==> config.mk <==
export PLATFORM = asap7
export DESIGN_NAME = queue_access_arbiter
export DESIGN_NICKNAME = d
export VERILOG_FILES = /design/src/rtl/queue_access_arbiter.sv
export SDC_FILE = /design/constraint.sdc
export NUM_CORES = 1
export LEC_CHECK = 0
export BUFFER_PORTS_ARGS = -buffer_cell BUFx2_ASAP7_75t_R
export CORE_MARGIN = 1
export CORE_UTILIZATION = 45
export CORNER = TC
export CTS_CLUSTER_SIZE = 30
export DETAILED_ROUTE_END_ITERATION = 10
export PLACE_DENSITY = 0.82
export SLEW_MARGIN = 40
export SYNTH_ARGS = -nofsm -noshare
export SYNTH_HDL_FRONTEND = slang
export SYNTH_SLANG_ARGS = --single-unit
==> constraint.sdc <==
# times in ps, capacitances in fF
create_clock -name i_clk -period 250 [get_ports i_clk]
set_clock_uncertainty 10 [all_clocks]
set_input_delay 12.5 -clock i_clk [delete_from_list [all_inputs] [get_ports i_clk]]
set_output_delay 12.5 -clock i_clk [all_outputs]
set_load 1 [all_outputs]
==> src/rtl/queue_access_arbiter.sv <==
// Arbitrates two writers and one reader onto a single Queue, sequencing one op every 4 cycles.
// Define QUEUE_ARB_FIXED_PRIO_EN for fixed priority W0 > W1 > R instead of round-robin.
module queue_access_arbiter #(
    parameter int unsigned DATA_W = 10
) (
    input  logic              i_clk,
    input  logic              i_reset,
    input  logic              i_wr_req0,
    input  logic [DATA_W-1:0] i_wr_data0,
    output logic              o_wr_ack0,
    input  logic              i_wr_req1,
    input  logic [DATA_W-1:0] i_wr_data1,
    output logic              o_wr_ack1,
    input  logic              i_rd_req,
    output logic [DATA_W-1:0] o_rd_data,
    output logic              o_rd_valid,
    output logic              o_q_enable,
    output logic              o_q_rw,
    output logic [DATA_W-1:0] o_q_data_in,
    input  logic [DATA_W-1:0] i_q_data_out,
    input  logic              i_q_empty,
    input  logic              i_q_full,
    output logic              o_busy
);

    typedef enum logic [1:0] {StIdle, StIssue, StSettle, StDone} state_t;

    localparam logic [1:0] GntW0 = 2'd0;
    localparam logic [1:0] GntW1 = 2'd1;
    localparam logic [1:0] GntR  = 2'd2;

    state_t            r_state, w_state_d;
    logic [1:0]        r_grant, w_grant_d;
    logic              r_q_enable, w_q_enable_d;
    logic              r_q_rw, w_q_rw_d;
    logic [DATA_W-1:0] r_q_data_in, w_q_data_in_d;
    logic [DATA_W-1:0] r_rd_data, w_rd_data_d;
    logic              r_wr_ack0, w_wr_ack0_d;
    logic              r_wr_ack1, w_wr_ack1_d;
    logic              r_rd_valid, w_rd_valid_d;

    logic [2:0]        w_elig;
    logic              w_any;
    logic [1:0]        w_sel;

    // Both flags high is an impossible Queue state; treat it as nothing eligible.
    assign w_elig = (i_q_full && i_q_empty) ? 3'b000 :
                    {i_rd_req && !i_q_empty, i_wr_req1 && !i_q_full, i_wr_req0 && !i_q_full};
    assign w_any  = |w_elig;

`ifdef QUEUE_ARB_FIXED_PRIO_EN
    always_comb begin
        if (w_elig[0]) begin
            w_sel = GntW0;
        end else if (w_elig[1]) begin
            w_sel = GntW1;
        end else begin
            w_sel = GntR;
        end
    end
`else
    logic [1:0] r_rr_ptr, w_rr_ptr_d;

    function automatic logic [1:0] f_first(input logic [2:0] elig, input logic [1:0] a,
                                           input logic [1:0] b, input logic [1:0] c);
        if (elig[a]) begin
            return a;
        end else if (elig[b]) begin
            return b;
        end
        return c;
    endfunction

    always_comb begin
        case (r_rr_ptr)
            GntW1:   w_sel = f_first(w_elig, GntW1, GntR, GntW0);
            GntR:    w_sel = f_first(w_elig, GntR, GntW0, GntW1);
            default: w_sel = f_first(w_elig, GntW0, GntW1, GntR);
        endcase
    end

    // Pointer advances to the requester after the one just served.
    always_comb begin
        w_rr_ptr_d = r_rr_ptr;
        if (r_state == StDone) begin
            case (r_grant)
                GntW0:   w_rr_ptr_d = GntW1;
                GntW1:   w_rr_ptr_d = GntR;
                default: w_rr_ptr_d = GntW0;
            endcase
        end
    end

    always_ff @(posedge i_clk or posedge i_reset) begin
        if (i_reset) begin
            r_rr_ptr <= GntW0;
        end else begin
            r_rr_ptr <= w_rr_ptr_d;
        end
    end
`endif

    always_comb begin
        w_state_d     = r_state;
        w_grant_d     = r_grant;
        w_q_enable_d  = 1'b0;
        w_q_rw_d      = 1'b0;
        w_q_data_in_d = r_q_data_in;
        w_rd_data_d   = r_rd_data;
        w_wr_ack0_d   = 1'b0;
        w_wr_ack1_d   = 1'b0;
        w_rd_valid_d  = 1'b0;
        case (r_state)
            StIdle: begin
                if (w_any) begin
                    w_state_d    = StIssue;
                    w_grant_d    = w_sel;
                    w_q_enable_d = 1'b1;
                    w_q_rw_d     = (w_sel != GntR);
                    if (w_sel == GntW0) begin
                        w_q_data_in_d = i_wr_data0;
                    end else if (w_sel == GntW1) begin
                        w_q_data_in_d = i_wr_data1;
                    end
                end
            end
            StIssue:  w_state_d = StSettle;
            StSettle: w_state_d = StDone;
            StDone: begin
                w_state_d = StIdle;
                case (r_grant)
                    GntW0:   w_wr_ack0_d = 1'b1;
                    GntW1:   w_wr_ack1_d = 1'b1;
                    default: begin
                        w_rd_valid_d = 1'b1;
                        w_rd_data_d  = i_q_data_out;
                    end
                endcase
            end
            default: w_state_d = StIdle;
        endcase
    end

    always_ff @(posedge i_clk or posedge i_reset) begin
        if (i_reset) begin
            r_state     <= StIdle;
            r_grant     <= GntW0;
            r_q_enable  <= 1'b0;
            r_q_rw      <= 1'b0;
            r_q_data_in <= '0;
            r_rd_data   <= '0;
            r_wr_ack0   <= 1'b0;
            r_wr_ack1   <= 1'b0;
            r_rd_valid  <= 1'b0;
        end else begin
            r_state     <= w_state_d;
            r_grant     <= w_grant_d;
            r_q_enable  <= w_q_enable_d;
            r_q_rw      <= w_q_rw_d;
            r_q_data_in <= w_q_data_in_d;
            r_rd_data   <= w_rd_data_d;
            r_wr_ack0   <= w_wr_ack0_d;
            r_wr_ack1   <= w_wr_ack1_d;
            r_rd_valid  <= w_rd_valid_d;
        end
    end

    assign o_q_enable  = r_q_enable;
    assign o_q_rw      = r_q_rw;
    assign o_q_data_in = r_q_data_in;
    assign o_rd_data   = r_rd_data;
    assign o_wr_ack0   = r_wr_ack0;
    assign o_wr_ack1   = r_wr_ack1;
    assign o_rd_valid  = r_rd_valid;
    assign o_busy      = (r_state != StIdle);

endmodule

**Word-level counts from Yosys, hierarchy flattened**

Index checks and enable logic that the tools add are counted.

- Bits in latches: 0
- Memories: 0
- Flip-flop bits (word level): 31
- RAM bits: 0
- ROM bits: 0
- Input bits: 37

- Multiply operators: 0
- Mux-type cells: 35
- Reduce and logical (&&, ||, !) cells: 17
- Bitwise gates (word level): 1
- Add/sub/neg operators: 0
- Equal/unequal tests: 9
- Shifts and indexed selects: 0
- $lt $le $gt $ge: 0
- Divide/modulo/power cells: 0

Operator list:

| operator | number |
|---|---|
| $mux W10 | 2 |
| $mux W2 | 10 |
| $mux W1 | 19 |
| $eq A2 B1 Y1 const B | 4 |
| $pmux W2 S2 | 2 |
| $pmux W2 S4 | 1 |
| $eq A2 B2 Y1 const B | 3 |
| $logic_not A2 Y1 | 3 |
| $logic_and A1 B1 Y1 | 4 |
| $ne A2 B2 Y1 const B | 2 |
| $reduce_and A2 Y1 | 2 |
| $reduce_bool A2 Y1 | 2 |
| $reduce_or A2 Y1 | 2 |
| $mux W3 | 1 |
| $reduce_and A3 Y1 | 1 |
| $reduce_or A3 Y1 | 1 |
| $logic_not A1 Y1 | 2 |
| $not A1 Y1 | 1 |

**Longest topological paths before layout**

Gate-level depths: netlist of the first run.

- Word-level depth: 11
- Depth in mapped cells: 6

**Least setup slack after synthesis of the first run**

OpenSTA, ideal clock, no wires.

- Kind: reg-to-reg
- From: reg r_rr_ptr[0]
- To: reg r_q_data_in[0], in the netlist o_q_data_in[0]
- Stages on the path, launching flop included: 7
- Path slack: -1.5 ps
- Library setup time: 18.7 ps
- Path buffers: 1
- Clock period less this slack: 251.5 ps
- Data required time: 221.3 ps
- Arrival: 222.8 ps
- Path through: DFFASRHQNx1 INVx3 AND5x1 OR5x1 INVx1 BUFx6f AO21x2

- Word-level cells in the longest chain between the ends: 5

RTL lines:

| what | RTL line | source |
|---|---|---|
| start, declared | 62 | `logic [1:0] r_rr_ptr, w_rr_ptr_d;` |
| start signal, assigned | 96 | `r_rr_ptr <= GntW0;` |
| start signal, assigned | 98 | `r_rr_ptr <= w_rr_ptr_d;` |
| $eq A2 B2 Y1 or $eq A2 B1 Y1 (tied branches) | 75 | `case (r_rr_ptr)` |
| $pmux W2 S2 (*) | 75 |  |
| $eq A2 B1 Y1 or $logic_not A2 Y1 (tied branches) | 122, 120 |  |
| $reduce_bool A2 Y1 (no line) | - |  |
| $reduce_and A3 Y1 (no line) | - |  |
| end signal, assigned | 160 | `r_q_data_in <= w_q_data_in_d;` |
| end, declared | 36 | `logic [DATA_W-1:0] r_q_data_in, w_q_data_in_d;` |

Every way passes the cells marked *; elsewhere a longest branch is shown, timed or not.
A chain may end at the register's enable or synchronous reset.

**Final worst setup path of the first run**

- From: reg r_rr_ptr[1]
- To: reg r_q_data_in[1], in the netlist o_q_data_in[1]

The elaborated chain is that of the path after synthesis.

==> impl.org, run 1 <==
** CTS
- Once the clock tree was built, the setup fixing pass inserted 0 buffers.
- In this run the number of H-tree levels came out at 2.
- Clock transition at path regs :: 30 ps
- TritonCTS built the clock tree.
- CTS Buf Count :: 5
- The clock reaches the later pin of the worst-skew pair after 50 ps.
- Resized Gates After CTS :: 0
- CTS placed an instance of BUFx2_ASAP7_75t_R at the clock tree root.
- Number of clock sinks seen by CTS :: 31
- Clock tree buffer depth :: 2

** STA
- The worst path uses 107% of the clock period.
- The number of max-slew violations in the final report came to 0.
- The worst path in the final design needs a cycle of 267 ps, including I/O delays and setup.
- Derived from the worst setup path, the maximum achievable clock frequency is 3.75 GHz.
- At the pin with the least slew margin, the transition time is 88.3 ps.
- The count of endpoints failing hold in the final timing report is 0.
- Worst Hold Margin :: 4.48 ps
- Setup slack on the critical path of the routed design comes to -16.9 ps.
- Max_slew headroom :: 72.4%
- Final setup violation count :: 11
- Unrepaired setup endpoints after global routing :: true

** Place
- The count of buffers added on input and output ports is 62.
- In this run, placement finished with an instance count of 301.
- HPWL reported at the end of detailed placement :: 352 um
- Weighted congestion reported at the end of routability-driven placement :: 0.543
- The placed instances occupy a cell area of 29.9 um2.

** Power
- Power density over the cells :: 21000 nW/um2
- Net switching fraction of the power :: 31.9%
- Internal power summed over all cells :: 484 uW
- Leakage power :: 0.0242 uW
- Sequential fraction of design power :: 36.4%
- Part of the total power dissipated in combinational logic :: 49.3%
- Overall power consumption after layout is estimated at 710 uW.
- For this design the total switching power over the nets is 227 uW.
- The worst-case IR drop observed on VDD is 3920 uV.
- Clk network pwr share :: 14.3%

** Floorplan
- The die covers 81.8 um2.
- 63 I/O pins were placed.
- Core footprint :: 47.0 um2
- FP Rows :: 25
- The die is 9.05 um wide.
- The initial utilization of the core area, before any placement, comes to 47.5%.
- The floorplan step set the die height to 9.05 um.

** Worst setup path
- The startpoint identified for the worst register-to-register timing path is r_rr_ptr[1].
- Endpoint type of the worst setup path :: flip-flop
- Critical path startpoint :: r_rr_ptr[1]
- Of all nets on the critical path, the largest fanout is 7.
- The worst setup path is of the reg -> reg kind.
- Data arrives at the worst endpoint at 303 ps.
- Worst EP required :: 286 ps
- STA classifies the critical path startpoint as a flip-flop.
- Measured in cells, the most critical reg-to-reg path has a length of 6.

** Outcome
- Run status :: finished with violations
- Violated checks :: setup timing

** Worst hold path
- Classification of the worst-slack hold path :: in -> reg
- Min-delay src :: i_rd_req
- The worst hold path passes through 4 cells.

** Detailed routing
- Total length of routed wires :: 488 um
- In the routed layout, each cell is associated on average with a via count of 5.32.
- Mean routed wirelength per cell :: 1.39 um
- After the first detailed-routing iteration, the DRC count stood at 14.
- Antenna violation net count after detailed routing :: 0
- The pre-antenna-repair detailed-routing pass consisted of 3 iterations.
- DRC viols :: 0
- Detailed routing inserted a total of 1868 vias.

** Final layout
- Area overhead of the layout relative to synthesis :: 51.1%
- Post-route non-filler standard cell count :: 351
- Counting the fill cells in the layout gives 260.
- Registers take 11.8 um2.
- For this run, the post-layout net count is 337.
- The library cell used most frequently in the layout, excluding fill and tap cells, is BUFx2_ASAP7_75t_R.
- With fillers left out, the area of the finished cells amounts to 33.8 um2.
- The post-route netlist has 61.5% of its cells at a drive strength greater than 1.
- In the layout the commonest cells are BUFx2_ASAP7_75t_R, INVx1_ASAP7_75t_R, DFFASRHQNx1_ASAP7_75t_R, TIEHIx1_ASAP7_75t_R, OR2x2_ASAP7_75t_R.
- Post-route core utilization :: 71.8%
- Summing all multi-input logic gate instances after layout gives 8.15 um2.
- 0 antenna diodes ended up in the layout.

** Logic synthesis
- Portion of the post-synthesis area used by sequential elements :: 52.6%
- Area of the mapped netlist :: 22.3 um2
- In this run, distinct cell masters in the synthesized netlist total 30.
- Post-Syn Instances :: 155
- Synthesized area per cell :: 0.144 um2
- Flop and latch count out of synthesis :: 31
- Ys Warns :: 1

** Job
- # Max-Cap Violations :: 0

** Global route
- The via count of the first global-routing pass came to 1928.
- The first global-routing pass estimated 798 um of wire.
- Global routing finished with a remaining overflow of 0.
- Global router's overall resource usage :: 7.91%
- Entering global routing, the biggest net connects 32 pins.
## what timing repair did
item,4_1_cts,5_1_grt
endpoints found under the hold margin,51,4
setup endpoints to repair,11,12
hold buffers,38,4
pin swaps,3,1
## power by group through the flow
| stage | Clock [uW] | Combinational [uW] | Sequential [uW] |
|---|---|---|---|
| after floorplan | 0 | 237 | 265 |
| after global placement | 0 | 336 | 261 |
| after detailed placement | 0 | 339 | 263 |
| after CTS | 105 | 351 | 258 |
| after global routing | 108 | 368 | 261 |
| final | 102 | 350 | 258 |
## synthesized netlist by cell type
master,n,share of area [%]
AND2x2_ASAP7_75t_R,10,3.9
AND3x1_ASAP7_75t_R,3,1.2
AND4x2_ASAP7_75t_R,1,0.52
AND5x1_ASAP7_75t_R,1,0.52
AO21x1_ASAP7_75t_R,1,0.39
AO21x2_ASAP7_75t_R,10,4.6
AO22x1_ASAP7_75t_R,1,0.59
AO32x1_ASAP7_75t_R,1,0.52
AOI21x1_ASAP7_75t_R,1,0.52
BUFx2_ASAP7_75t_R,2,0.65
BUFx3_ASAP7_75t_R,1,0.39
BUFx4f_ASAP7_75t_R,1,0.52
BUFx6f_ASAP7_75t_R,2,1.3
DFFASRHQNx1_ASAP7_75t_R,31,53
INVx1_ASAP7_75t_R,37,7.2
INVx2_ASAP7_75t_R,1,0.26
INVx3_ASAP7_75t_R,1,0.33
MAJx2_ASAP7_75t_R,1,0.59
NAND2x1_ASAP7_75t_R,2,0.78
NOR2x1_ASAP7_75t_R,4,1.6
OA211x2_ASAP7_75t_R,3,1.6
OA21x2_ASAP7_75t_R,11,5.0
OA22x2_ASAP7_75t_R,10,6.5
OAI21x1_ASAP7_75t_R,1,0.52
OR2x2_ASAP7_75t_R,13,5.1
OR3x1_ASAP7_75t_R,1,0.39
OR4x1_ASAP7_75t_R,1,0.46
OR5x1_ASAP7_75t_R,1,0.52
TIEHIx1_ASAP7_75t_R,1,0.20
XOR2x2_ASAP7_75t_R,1,0.72
## cells by family after synthesis
logic type	Yosys count	synth area share, %
buffers and inverters	45	10.7
AOI/OAI and AO/OA	39	20.2
and+or+nand+nor	37	14.9
DFF	31	52.6
xor gates and xnor gates	1	0.718
adders and majority gates	1	0.587
other	1	0.196
## stage by stage
step / setup TNS [ps] / setup slack [ps]
3_3_place_gp: -33.3 / -4.92
2_1_floorplan: 0 / 1.40
4_1_cts: -123 / -14.6
5_1_grt: -201 / -21.5
6_report: -147 / -16.9
3_5_place_dp: -100 / -12.9
## layout make-up
class	count	share of cell area [%]
flip-flops and latches	31	34.8
repair buffers	114	25.1
multi-input cells	78	24.1
inverters	39	5.23
well taps	50	4.32
tie cells	31	4.02
clock buffers	7	2.20
clock inverters	1	0.216
## path summary, 6_finish.rpt
check,slack (ps),endpoint
setup / recovery,-17,o_q_data_in[1]
setup reg to reg,-17,o_q_data_in[1]
hold / removal,4,r_state[0]
max in group asynchronous,187,o_q_data_in[1]
min in group asynchronous,15,o_rd_data[1]
hold reg to reg,54,o_wr_ack0
## flip-flops by register name, summed over array words and instances, names as in the netlist
register     cells
o_q_data_in     10
o_rd_valid       1
o_rd_data       10
o_wr_ack0        1
r_state          2
o_wr_ack1        1
r_grant          2
o_q_enable       1
o_q_rw           1
r_rr_ptr         2
## routing by layer
metal	track usage [%]	vias to the layer above	routed length, um	share of wire (%)
M1	-	747	-	-
M2	15.4	945	155	32
M3	15.7	126	230	47
M4	2.66	50	49	10
M5	5.29	0	52	11
M6	0	0	0	0
M7	0	-	0	0
## worst max-delay path: stages, from the launching register on
cell,delay (ps)
DFFASRHQNx1_ASAP7_75t_R,82
INVx2_ASAP7_75t_R,16
AND4x2_ASAP7_75t_R,20
OR5x1_ASAP7_75t_R,57
BUFx3_ASAP7_75t_R,30
AND2x2_ASAP7_75t_R,22
AO21x2_ASAP7_75t_R,24
No activity file was read; power rests on OpenSTA's default activity.
==> run 2: changes to the inputs <==
--- a/config.mk
+++ b/config.mk
@@ -5,13 +5,14 @@
 export SDC_FILE = /design/constraint.sdc
 export NUM_CORES = 1
 export LEC_CHECK = 0
+export ABC_AREA = 1
 export BUFFER_PORTS_ARGS = -buffer_cell BUFx2_ASAP7_75t_R
 export CORE_MARGIN = 1
-export CORE_UTILIZATION = 45
+export CORE_UTILIZATION = 47
 export CORNER = TC
 export CTS_CLUSTER_SIZE = 30
 export DETAILED_ROUTE_END_ITERATION = 10
-export PLACE_DENSITY = 0.82
+export PLACE_DENSITY = 0.84
 export SLEW_MARGIN = 40
 export SYNTH_ARGS = -nofsm -noshare
 export SYNTH_HDL_FRONTEND = slang
==> run 2 against run 1 <==
Compared with the run above: the run still ends with setup timing unresolved; non-clock buffer count increased by 15; clock power shrank 5%; fmax grew 5.6%; die area is 7.8% higher; highest routed layer unchanged; total power up 10%; sequential share of layout area fell by 4.2 points; first-iteration DRC count grew 7.1%; hold slack got worse by 3.5 ps; largest power group unchanged; synthesized cell count is 24% higher; global-route usage increased by 0.42 points.
==> impl.org, run 2 <==
** Outcome
- Run status :: finished with violations
- The checks that failed: setup timing.

** STA
- The worst-case headroom to the max-slew limit is 70.4% (-2.0 points).
- The number of max-slew violations in the final report came to 0 (unchanged).
- The final period utilization was 101% (-5.7 points).
- The final worst-path setup slack came to -2.64 ps (+14.2 ps).
- The count of endpoints failing hold in the final timing report was 0 (unchanged).
- The minimum clock period was 253 ps (-14.2 ps).
- The measured slew at the worst slew-check pin is 94.8 ps (+6.51 ps).
- Unrepaired setup endpoints after global routing :: true
- The count of final setup violators came to 4 (-7).
- The achievable frequency is 3.96 GHz (+5.6%).

** CTS
- Clock transition at path regs :: 28 ps (about the same)
- Clock tree buffer depth :: 2 (unchanged)
- CTS Buf Count :: 5 (unchanged)
- The number of levels the H-tree was split into is 2 (unchanged).
- Root buffer cell :: BUFx2_ASAP7_75t_R
- Clk Latency, worst-skew pair :: 50 ps (about the same)
- TritonCTS built the clock tree.
- The total clock sinks is 31 (unchanged).

** Place
- The number of instances in the placed design was 339 (+13%).
- The number of port buffers is 62 (unchanged).
- The post-placement setup slack is -6.08 ps (+6.80 ps).
- The standard cell area after detailed placement came to 33.4 um2 (+12%).
- Weighted congestion reported at the end of routability-driven placement :: 0.494 (-9.0%)
- HPWL reported at the end of detailed placement :: 386 um (+9.7%)

** Detailed routing
- Via count :: 2220 (+19%)
- Number of search-and-repair iterations in the first detailed-routing pass :: 3 (unchanged)
- The detailed router's first-iteration violation count came to 15 (+1).
- The per-cell routed wire length came to 1.42 um (+2.0%).
- The total routed wirelength came to 573 um (+17%).
- The vias per cell was 5.50 (+3.3%).
- The remaining routing DRC violations was 0 (unchanged).
- The post-detailed-route count of antenna-violating nets is 0 (unchanged).

** Logic synthesis
- The synthesized area came to 25.7 um2 (+15%).
- Leading cell types by total area after synthesis :: DFFASRHQNx1_ASAP7_75t_R, OAI21x1_ASAP7_75t_R, INVx1_ASAP7_75t_R, NAND3x1_ASAP7_75t_R, AOI21x1_ASAP7_75t_R
- Synthesized area per cell :: 0.134 um2 (-7.2%)
- The flip-flop and latch count after synthesis was 31 (unchanged).
- Post-Syn Instances :: 192 (+24%)
- The number of warnings issued by yosys is 1 (unchanged).
- Fraction of registers with async set/reset :: 100% (unchanged)
- Portion of the post-synthesis area used by sequential elements :: 45.7% (-6.9 points)
- Commonest cells in the netlist :: INVx1_ASAP7_75t_R, DFFASRHQNx1_ASAP7_75t_R, OAI21x1_ASAP7_75t_R
- The share of Yosys cell area claimed by the top area cell type is 45.7% (-6.9 points).
- Most frequent cell after synthesis :: INVx1_ASAP7_75t_R
- The most used flip-flop cell after synthesis is DFFASRHQNx1_ASAP7_75t_R.
- The count of unique library cells instantiated by Yosys is 19 (-37%).
- Summed over all instances, the cell type with the most area after synthesis is DFFASRHQNx1_ASAP7_75t_R.

** Power
- Leakage power :: 0.0263 uW (+8.4%)
- VDD IR-drop max :: 5350 uV (+37%)
- Overall power of the completed layout :: 783 uW (+10%)
- Power density over the cells :: 20400 nW/um2 (-3.1%)

** Worst setup path
- Worst Setup Start Kind :: flip-flop
- Highest net fanout along the worst path :: 10 (+3)
- The endpoint identified for the worst register-to-register timing path is o_q_data_in[4].
- The worst setup path is captured at a flip-flop.
- The startpoint identified for the worst register-to-register timing path is r_rr_ptr[0].
- Setup slack of the worst register-to-register path :: -3 ps (+14 ps)
- Worst EP required :: 273 ps (-13 ps)
- Crit path kind :: reg -> reg
- Number of cells on the worst reg-to-reg path :: 8 (+2)
- Arrival time at the worst endpoint :: 276 ps (-27 ps)

** Floorplan
- The initial core utilization was 48.0% (+0.48 points).
- Core footprint :: 53.5 um2 (+14%)
- Overall die area :: 88.2 um2 (+7.8%)
- FP Rows :: 27 (+8.0%)
- The die height was 9.39 um (+3.8%).
- The width of the die came to 9.39 um (+3.8%).
- Top-level port count :: 63 (unchanged)

** Final layout
- From synthesis to final layout, the design area changed by 49.5%.
- Nets@finish :: 387 (+15%)
- The diode insertion count for antenna repair is 0 (unchanged).
- Commonest cells after routing, fill and taps aside :: BUFx2_ASAP7_75t_R, INVx1_ASAP7_75t_R, DFFASRHQNx1_ASAP7_75t_R, TIEHIx1_ASAP7_75t_R, OAI21x1_ASAP7_75t_R
- The final cell area excluding filler cells was 38.4 um2 (+14%).
- Most frequent standard cell in the layout excluding fill and tap cells :: BUFx2_ASAP7_75t_R
- The count of placed standard cells in the final layout, fillers left out is 404 (+15%).
- Share of final-layout standard cells stronger than drive strength 1 :: 42.0% (-19 points)

** Job
- The number of maximum-capacitance violations was 0 (unchanged).

** Worst hold path
- Endpoint, Worst Hold :: o_q_data_in[3]
- Min-delay src :: i_wr_data1[3]
- Number of cells traversed by the worst hold path :: 5 (+1)
- Classification of the worst-slack hold path :: in -> reg

** Global route
- The overall routing resource usage came to 8.32% (+0.42 points).
- The remaining global-route overflow was 0 (unchanged).
- The via count of the first global-routing pass is 2217 (+15%).
- Wire length of the first global-routing pass :: 942 um (+18%)
- The largest net degree at the start of global routing was 32 (unchanged).
run 2: changes by cell type in the layout (fill, tap and decap cells not counted), moves of 11 or more:
| cell | previous run | this run |
|---|---|---|
| OR2x2_ASAP7_75t_R | 13 | 0 |
| AO21x1_ASAP7_75t_R | 1 | 13 |
| OAI21x1_ASAP7_75t_R | 1 | 24 |
| NAND2x1_ASAP7_75t_R | 2 | 15 |
| AOI21x1_ASAP7_75t_R | 1 | 13 |
| NAND3x1_ASAP7_75t_R | 0 | 11 |
| BUFx2_ASAP7_75t_R | 109 | 125 |
run 2: final cells by class:
class | instances | area, um2
Sequential cell | 31 | 11.8
Tap cell | 54 | 1.57
Fill cell | 279 | 15.1
Timing Repair Buffer | 129 | 9.71
Clock buffer | 7 | 0.744
Inverter | 50 | 2.26
Tie cell | 31 | 1.36
Multi-Input combinational cell | 102 | 11.0
run 2: worst max-delay path by stage:
stage                          end   startpoint  depth (start not counted)  slack (ps)
global placement    o_q_data_in[9]  r_rr_ptr[0]                          7        -0.2
global route        o_q_data_in[4]  r_rr_ptr[0]                          8          -9
floorplan           o_q_data_in[0]  r_rr_ptr[0]                          8          -1
finish              o_q_data_in[4]  r_rr_ptr[0]                          8          -3
detailed placement  o_q_data_in[4]  r_rr_ptr[0]                          7          -6
CTS                 o_q_data_in[4]  r_rr_ptr[0]                          8         0.2
run 2: cell families after synthesis:
family,count (synthesis),synth area share (%)
AND/OR/NAND/NOR,50,20.4
AO/OA/AOI/OAI,51,21.6
buffers and inverters,58,11.5
flip-flops,31,45.7
other,1,0.170
XOR/XNOR,1,0.624
run 2: per-layer routing:
| metal | GRT usage, % | vias to the layer above | wire (um) | share of wire [%] |
|---|---|---|---|---|
| M7 | 0 | - | 0 | 0 |
| M1 | - | 875 | - | - |
| M6 | 0 | 0 | 0 | 0 |
| M2 | 15.1 | 1173 | 173 | 30 |
| M4 | 4.42 | 27 | 72 | 13 |
| M3 | 18.3 | 145 | 305 | 53 |
| M5 | 2.68 | 0 | 22 | 3.8 |
run 2: power by group:
group          total [uW]  internal [uW]  switching (uW)
Clock                97.4           50.3            47.0
Sequential            256            230            26.5
Combinational         429            183             246
Total                 783            463             320
run 2: metrics by stage:
stage / utilization, % / setup TNS (ps) / hold slack (ps)
floorplan: - / -14.8 / 6.76
global placement: 62.3 / -0.179 / 25.4
detailed placement: 62.3 / -50.8 / 25.6
CTS: 70.8 / 0 / 0.0299
global route: 71.7 / -61.7 / 0.0700
finish: 71.7 / -7.07 / 0.984
run 2: worst max-delay path: stages (launching register included):
cell                     delay (ps)
DFFASRHQNx1_ASAP7_75t_R          71
INVx1_ASAP7_75t_R                22
NOR2x1_ASAP7_75t_R               20
NOR2x1_ASAP7_75t_R               21
NAND2x1_ASAP7_75t_R              17
BUFx6f_ASAP7_75t_R               28
NAND3x1_ASAP7_75t_R              18
NAND2x1_ASAP7_75t_R              13
OAI21x1_ASAP7_75t_R              14
run 2: repair_timing:
item / CTS / global route
resized for setup: 2 / 0
hold buffers: 51 / 7
setup endpoints to repair: 10 / 10
hold endpoints to repair: 51 / 7
pin swaps: 0 / 3
setup buffers: 0 / 0
==> run 3: changes to the inputs <==
--- a/config.mk
+++ b/config.mk
@@ -8,11 +8,11 @@
 export ABC_AREA = 1
 export BUFFER_PORTS_ARGS = -buffer_cell BUFx2_ASAP7_75t_R
 export CORE_MARGIN = 1
-export CORE_UTILIZATION = 47
+export CORE_UTILIZATION = 50
 export CORNER = TC
 export CTS_CLUSTER_SIZE = 30
 export DETAILED_ROUTE_END_ITERATION = 10
-export PLACE_DENSITY = 0.84
+export PLACE_DENSITY = 0.85
 export SLEW_MARGIN = 40
 export SYNTH_ARGS = -nofsm -noshare
 export SYNTH_HDL_FRONTEND = slang
==> constraint.sdc (replaced) <==
# times in ps, capacitances in fF
create_clock -name i_clk -period 242 [get_ports i_clk]
set_clock_uncertainty 10 [all_clocks]
set_input_delay 12.1 -clock i_clk [delete_from_list [all_inputs] [get_ports i_clk]]
set_output_delay 12.1 -clock i_clk [all_outputs]
set_load 1 [all_outputs]
==> run 3 against run 2 <==
Compared with the run above: the flow still finishes with violations (setup timing); first-iteration DRC count increased by 110%; sequential share of layout area shrank 0.63 points; global-route usage up 0.67 points; via count rose by 3.2%; sequential power up 3%; highest routed layer unchanged; routed wire length increased by 3.5%; largest cell class unchanged; clock-buffer cell count increased by 1.
==> impl.org, run 3 (same netlist as run 2, synthesis figures left out) <==
** Outcome
- The run finished, with violations left.
- The checks that failed: setup timing.

** Detailed routing
- The detailed-routing wirelength on M2 came to 196 um (+13%).
- Total length of routed wires :: 593 um (+3.5%)
- The number of search-and-repair iterations in the first detailed-routing pass came to 4 (+1).
- Amount of wire on M4 after detailed routing :: 62 um (-14%)
- Routed length on M3 :: 304 um (-0.33%)
- The remaining routing DRC violations is 0 (unchanged).
- The per-cell routed wire length was 1.45 um (+2.0%).
- Vias per std cell :: 5.59 (+1.7%)
- Antenna violation net count after detailed routing :: 0 (unchanged)
- The detailed router's first-iteration violation count came to 31 (+16).
- The overall via count from detail_route was 2291 (+3.2%).

** STA
- The final period utilization came to 103% (+2.4 points).
- Fin. Hold Viols :: 0 (unchanged)
- The sum of negative setup slack was -71.2 ps (-64.1 ps).
- The measured slew at the worst slew-check pin was 97.2 ps (+2.43 ps).
- Shortest clock period the worst path allows after layout :: 250 ps (-2.19 ps)
- The count of final setup violators was 11 (+7).
- Pins over their slew limit :: 0 (unchanged)
- The achievable frequency was 3.99 GHz (+0.87%).
- Setup repair after global routing could not meet its margin everywhere.
- Worst Hold Margin :: 5.94 ps (+4.96 ps)
- Max_slew headroom :: 69.6% (-0.76 points)
- The final worst-path setup slack is -8.45 ps (-5.81 ps).

** Global route
- The overall routing resource usage is 9.00% (+0.67 points).
- The wire length of the first global-routing pass was 982 um (+4.2%).
- Maximum number of pins on one net before global-route repair :: 32 (unchanged)
- Number of global-route vias before repair :: 2233 (+0.72%)
- The remaining global-route overflow is 0 (unchanged).

** Place
- The HPWL reported at the end of detailed placement is 373 um (-3.5%).
- Pre-CTS setup slack :: -14.2 ps (-8.09 ps)
- Weighted congestion reported at the end of routability-driven placement :: 0.511 (+3.4%)
- Count of placed standard cells including taps :: 337 (-0.59%)
- The number of port buffers is 62 (unchanged).

** Worst setup path
- Worst Setup Start Kind :: flip-flop
- Highest net fanout along the worst path :: 10 (unchanged)
- The number of cells traversed by the worst register-to-register path came to 7 (-1).
- Worst EP required :: 266 ps (-8 ps)
- Arrival time at the worst endpoint :: 274 ps (-2 ps)
- The critical path is of the reg -> reg type.
- Critical register-to-register path endpoint :: o_q_data_in[3]
- In this run the critical register-to-register path is launched from r_rr_ptr[0].
- Setup slack of the worst register-to-register path :: -8 ps (-6 ps)
- The worst setup path is captured at a flip-flop.

** Power
- Power density over the cells :: 21500 nW/um2 (+5.4%)
- The proportion of power drawn by the clock network was 14.7% (+2.3 points).
- Sequential fraction of design power :: 31.3% (-1.4 points)
- Leakage power :: 0.0275 uW (+4.5%)
- The internal power consumption was 506 uW (+9.2%).
- Net switching component of the power :: 336 uW (+5.3%)
- Net switching fraction of the power :: 39.9% (-0.87 points)
- Part of the total power dissipated in combinational logic :: 53.9% (-0.9 points)
- VDD IR-drop max :: 6180 uV (+15%)

** Worst hold path
- Number of cells traversed by the worst hold path :: 6 (+1)
- Min-delay src :: i_wr_data0[4]
- Endpoint, Worst Hold :: o_q_data_in[4]
- Classification of the worst-slack hold path :: in -> reg

** Job
- # Max-Cap Violations :: 0 (unchanged)

** CTS
- Clock tree from TritonCTS :: built
- Clk Latency, worst-skew pair :: 50 ps (about the same)
- Number of clock sinks seen by CTS :: 31 (unchanged)
- Clock tree synthesis selected as its root buffer the cell BUFx2_ASAP7_75t_R.
- The number of levels the H-tree was split into was 2 (unchanged).
- The maximum clock insertion buffer count came to 2 (unchanged).
- Clock transition at path regs :: 31 ps (+2 ps)
- CTS Buf Count :: 5 (unchanged)

** Final layout
- The share of layout cells above drive strength 1 was 43.9% (+1.9 points).
- Diode insertion count for antenna repair :: 0 (unchanged)
- Post-route core utilization :: 78.4% (+6.6 points)
- Post-route non-filler standard cell count :: 410 (+1.5%)
- The top cell types in the final layout, fill and taps aside, are BUFx2_ASAP7_75t_R, INVx1_ASAP7_75t_R, DFFASRHQNx1_ASAP7_75t_R, TIEHIx1_ASAP7_75t_R, OAI21x1_ASAP7_75t_R.
- Nets@finish :: 394 (+1.8%)
- Most frequent standard cell in the layout excluding fill and tap cells :: BUFx2_ASAP7_75t_R
- Area overhead of the layout relative to synthesis :: 52.6%

** Floorplan
- The core box area was 50.0 um2 (-6.5%).
- Overall die area :: 84.0 um2 (-4.8%)
- The initial core utilization was 51.3% (+3.4 points).
- Die outline width :: 9.17 um (-2.4%)
- Top-level port count :: 63 (unchanged)
- The floorplan row count came to 26 (-3.7%).
- Die height :: 9.17 um (-2.4%)
[run 3: cell types whose count changed in the layout (fill, tap and decap cells not counted)]
| cell | previous run | this run |
|---|---|---|
| BUFx2_ASAP7_75t_R | 125 | 129 |
| BUFx3_ASAP7_75t_R | 6 | 9 |
| BUFx10_ASAP7_75t_R | 1 | 3 |
| BUFx8_ASAP7_75t_R | 1 | 0 |
| INVx1_ASAP7_75t_R | 46 | 45 |
| INVx2_ASAP7_75t_R | 3 | 4 |
| NAND2x1_ASAP7_75t_R | 15 | 14 |
| NAND2x2_ASAP7_75t_R | 1 | 2 |
[run 3: repair_timing]
action                     4_1_cts  5_1_grt
hold buffers                    62        0
setup endpoints to repair       11       11
hold endpoints to repair        51        0
gates resized for setup          6        0
pin swaps                        0        0
setup buffers                    1        2
[run 3: cell type report]
type                       instances  area, um2
sequential                        31       11.8
multi-input combinational        102       11.1
fill                             223       10.8
timing repair buffer             136       10.3
inverter                          50       2.27
tap                               52       1.52
tie                               31       1.36
clock buffer                       8      0.977
[run 3: worst max-delay path by stage]
stage | start | end | slack (ps) | depth (start not counted)
floorplan | r_rr_ptr[0] | o_q_data_in[0] | -9 | 8
global placement | r_rr_ptr[0] | o_q_data_in[2] | -8 | 7
detailed placement | r_rr_ptr[0] | o_q_data_in[3] | -14 | 7
CTS | r_rr_ptr[0] | o_q_data_in[2] | -8 | 8
global route | r_rr_ptr[0] | o_q_data_in[2] | -15 | 8
finish | r_rr_ptr[0] | o_q_data_in[3] | -8 | 7
[run 3: metrics by stage]
step                      power [uW]  cell area, um2
after floorplan                  577            27.1
after global placement           682            33.2
after detailed placement         687            33.2
after CTS                        837            39.0
after global routing             873            39.2
final                            842            39.2
[run 3: routing by layer]
layer | part of all wire (%) | up-vias | track usage (%)
M7 | 0 | - | 0
M3 | 51 | 150 | 18.4
M1 | - | 890 | -
M4 | 10 | 32 | 3.26
M5 | 5.1 | 0 | 4.00
M2 | 33 | 1219 | 18.2
M6 | 0 | 0 | 0
[run 3: power by group through the flow]
| stage | clock network, uW | logic (uW) | registers, uW |
|---|---|---|---|
| after floorplan | 0 | 310 | 267 |
| after global placement | 0 | 414 | 268 |
| after detailed placement | 0 | 418 | 269 |
| after CTS | 125 | 447 | 264 |
| after global routing | 129 | 476 | 267 |
| final | 124 | 454 | 264 |
[run 3: worst max-delay path, stage by stage, from the launching register on]
cell and delay [ps]:
DFFASRHQNx1_ASAP7_75t_R 64, BUFx3_ASAP7_75t_R 23, XNOR2x2_ASAP7_75t_R 42, NAND2x2_ASAP7_75t_R 19, OAI21x1_ASAP7_75t_R 20, INVx3_ASAP7_75t_R 26, OAI21x1_ASAP7_75t_R 17, OAI21x1_ASAP7_75t_R 10
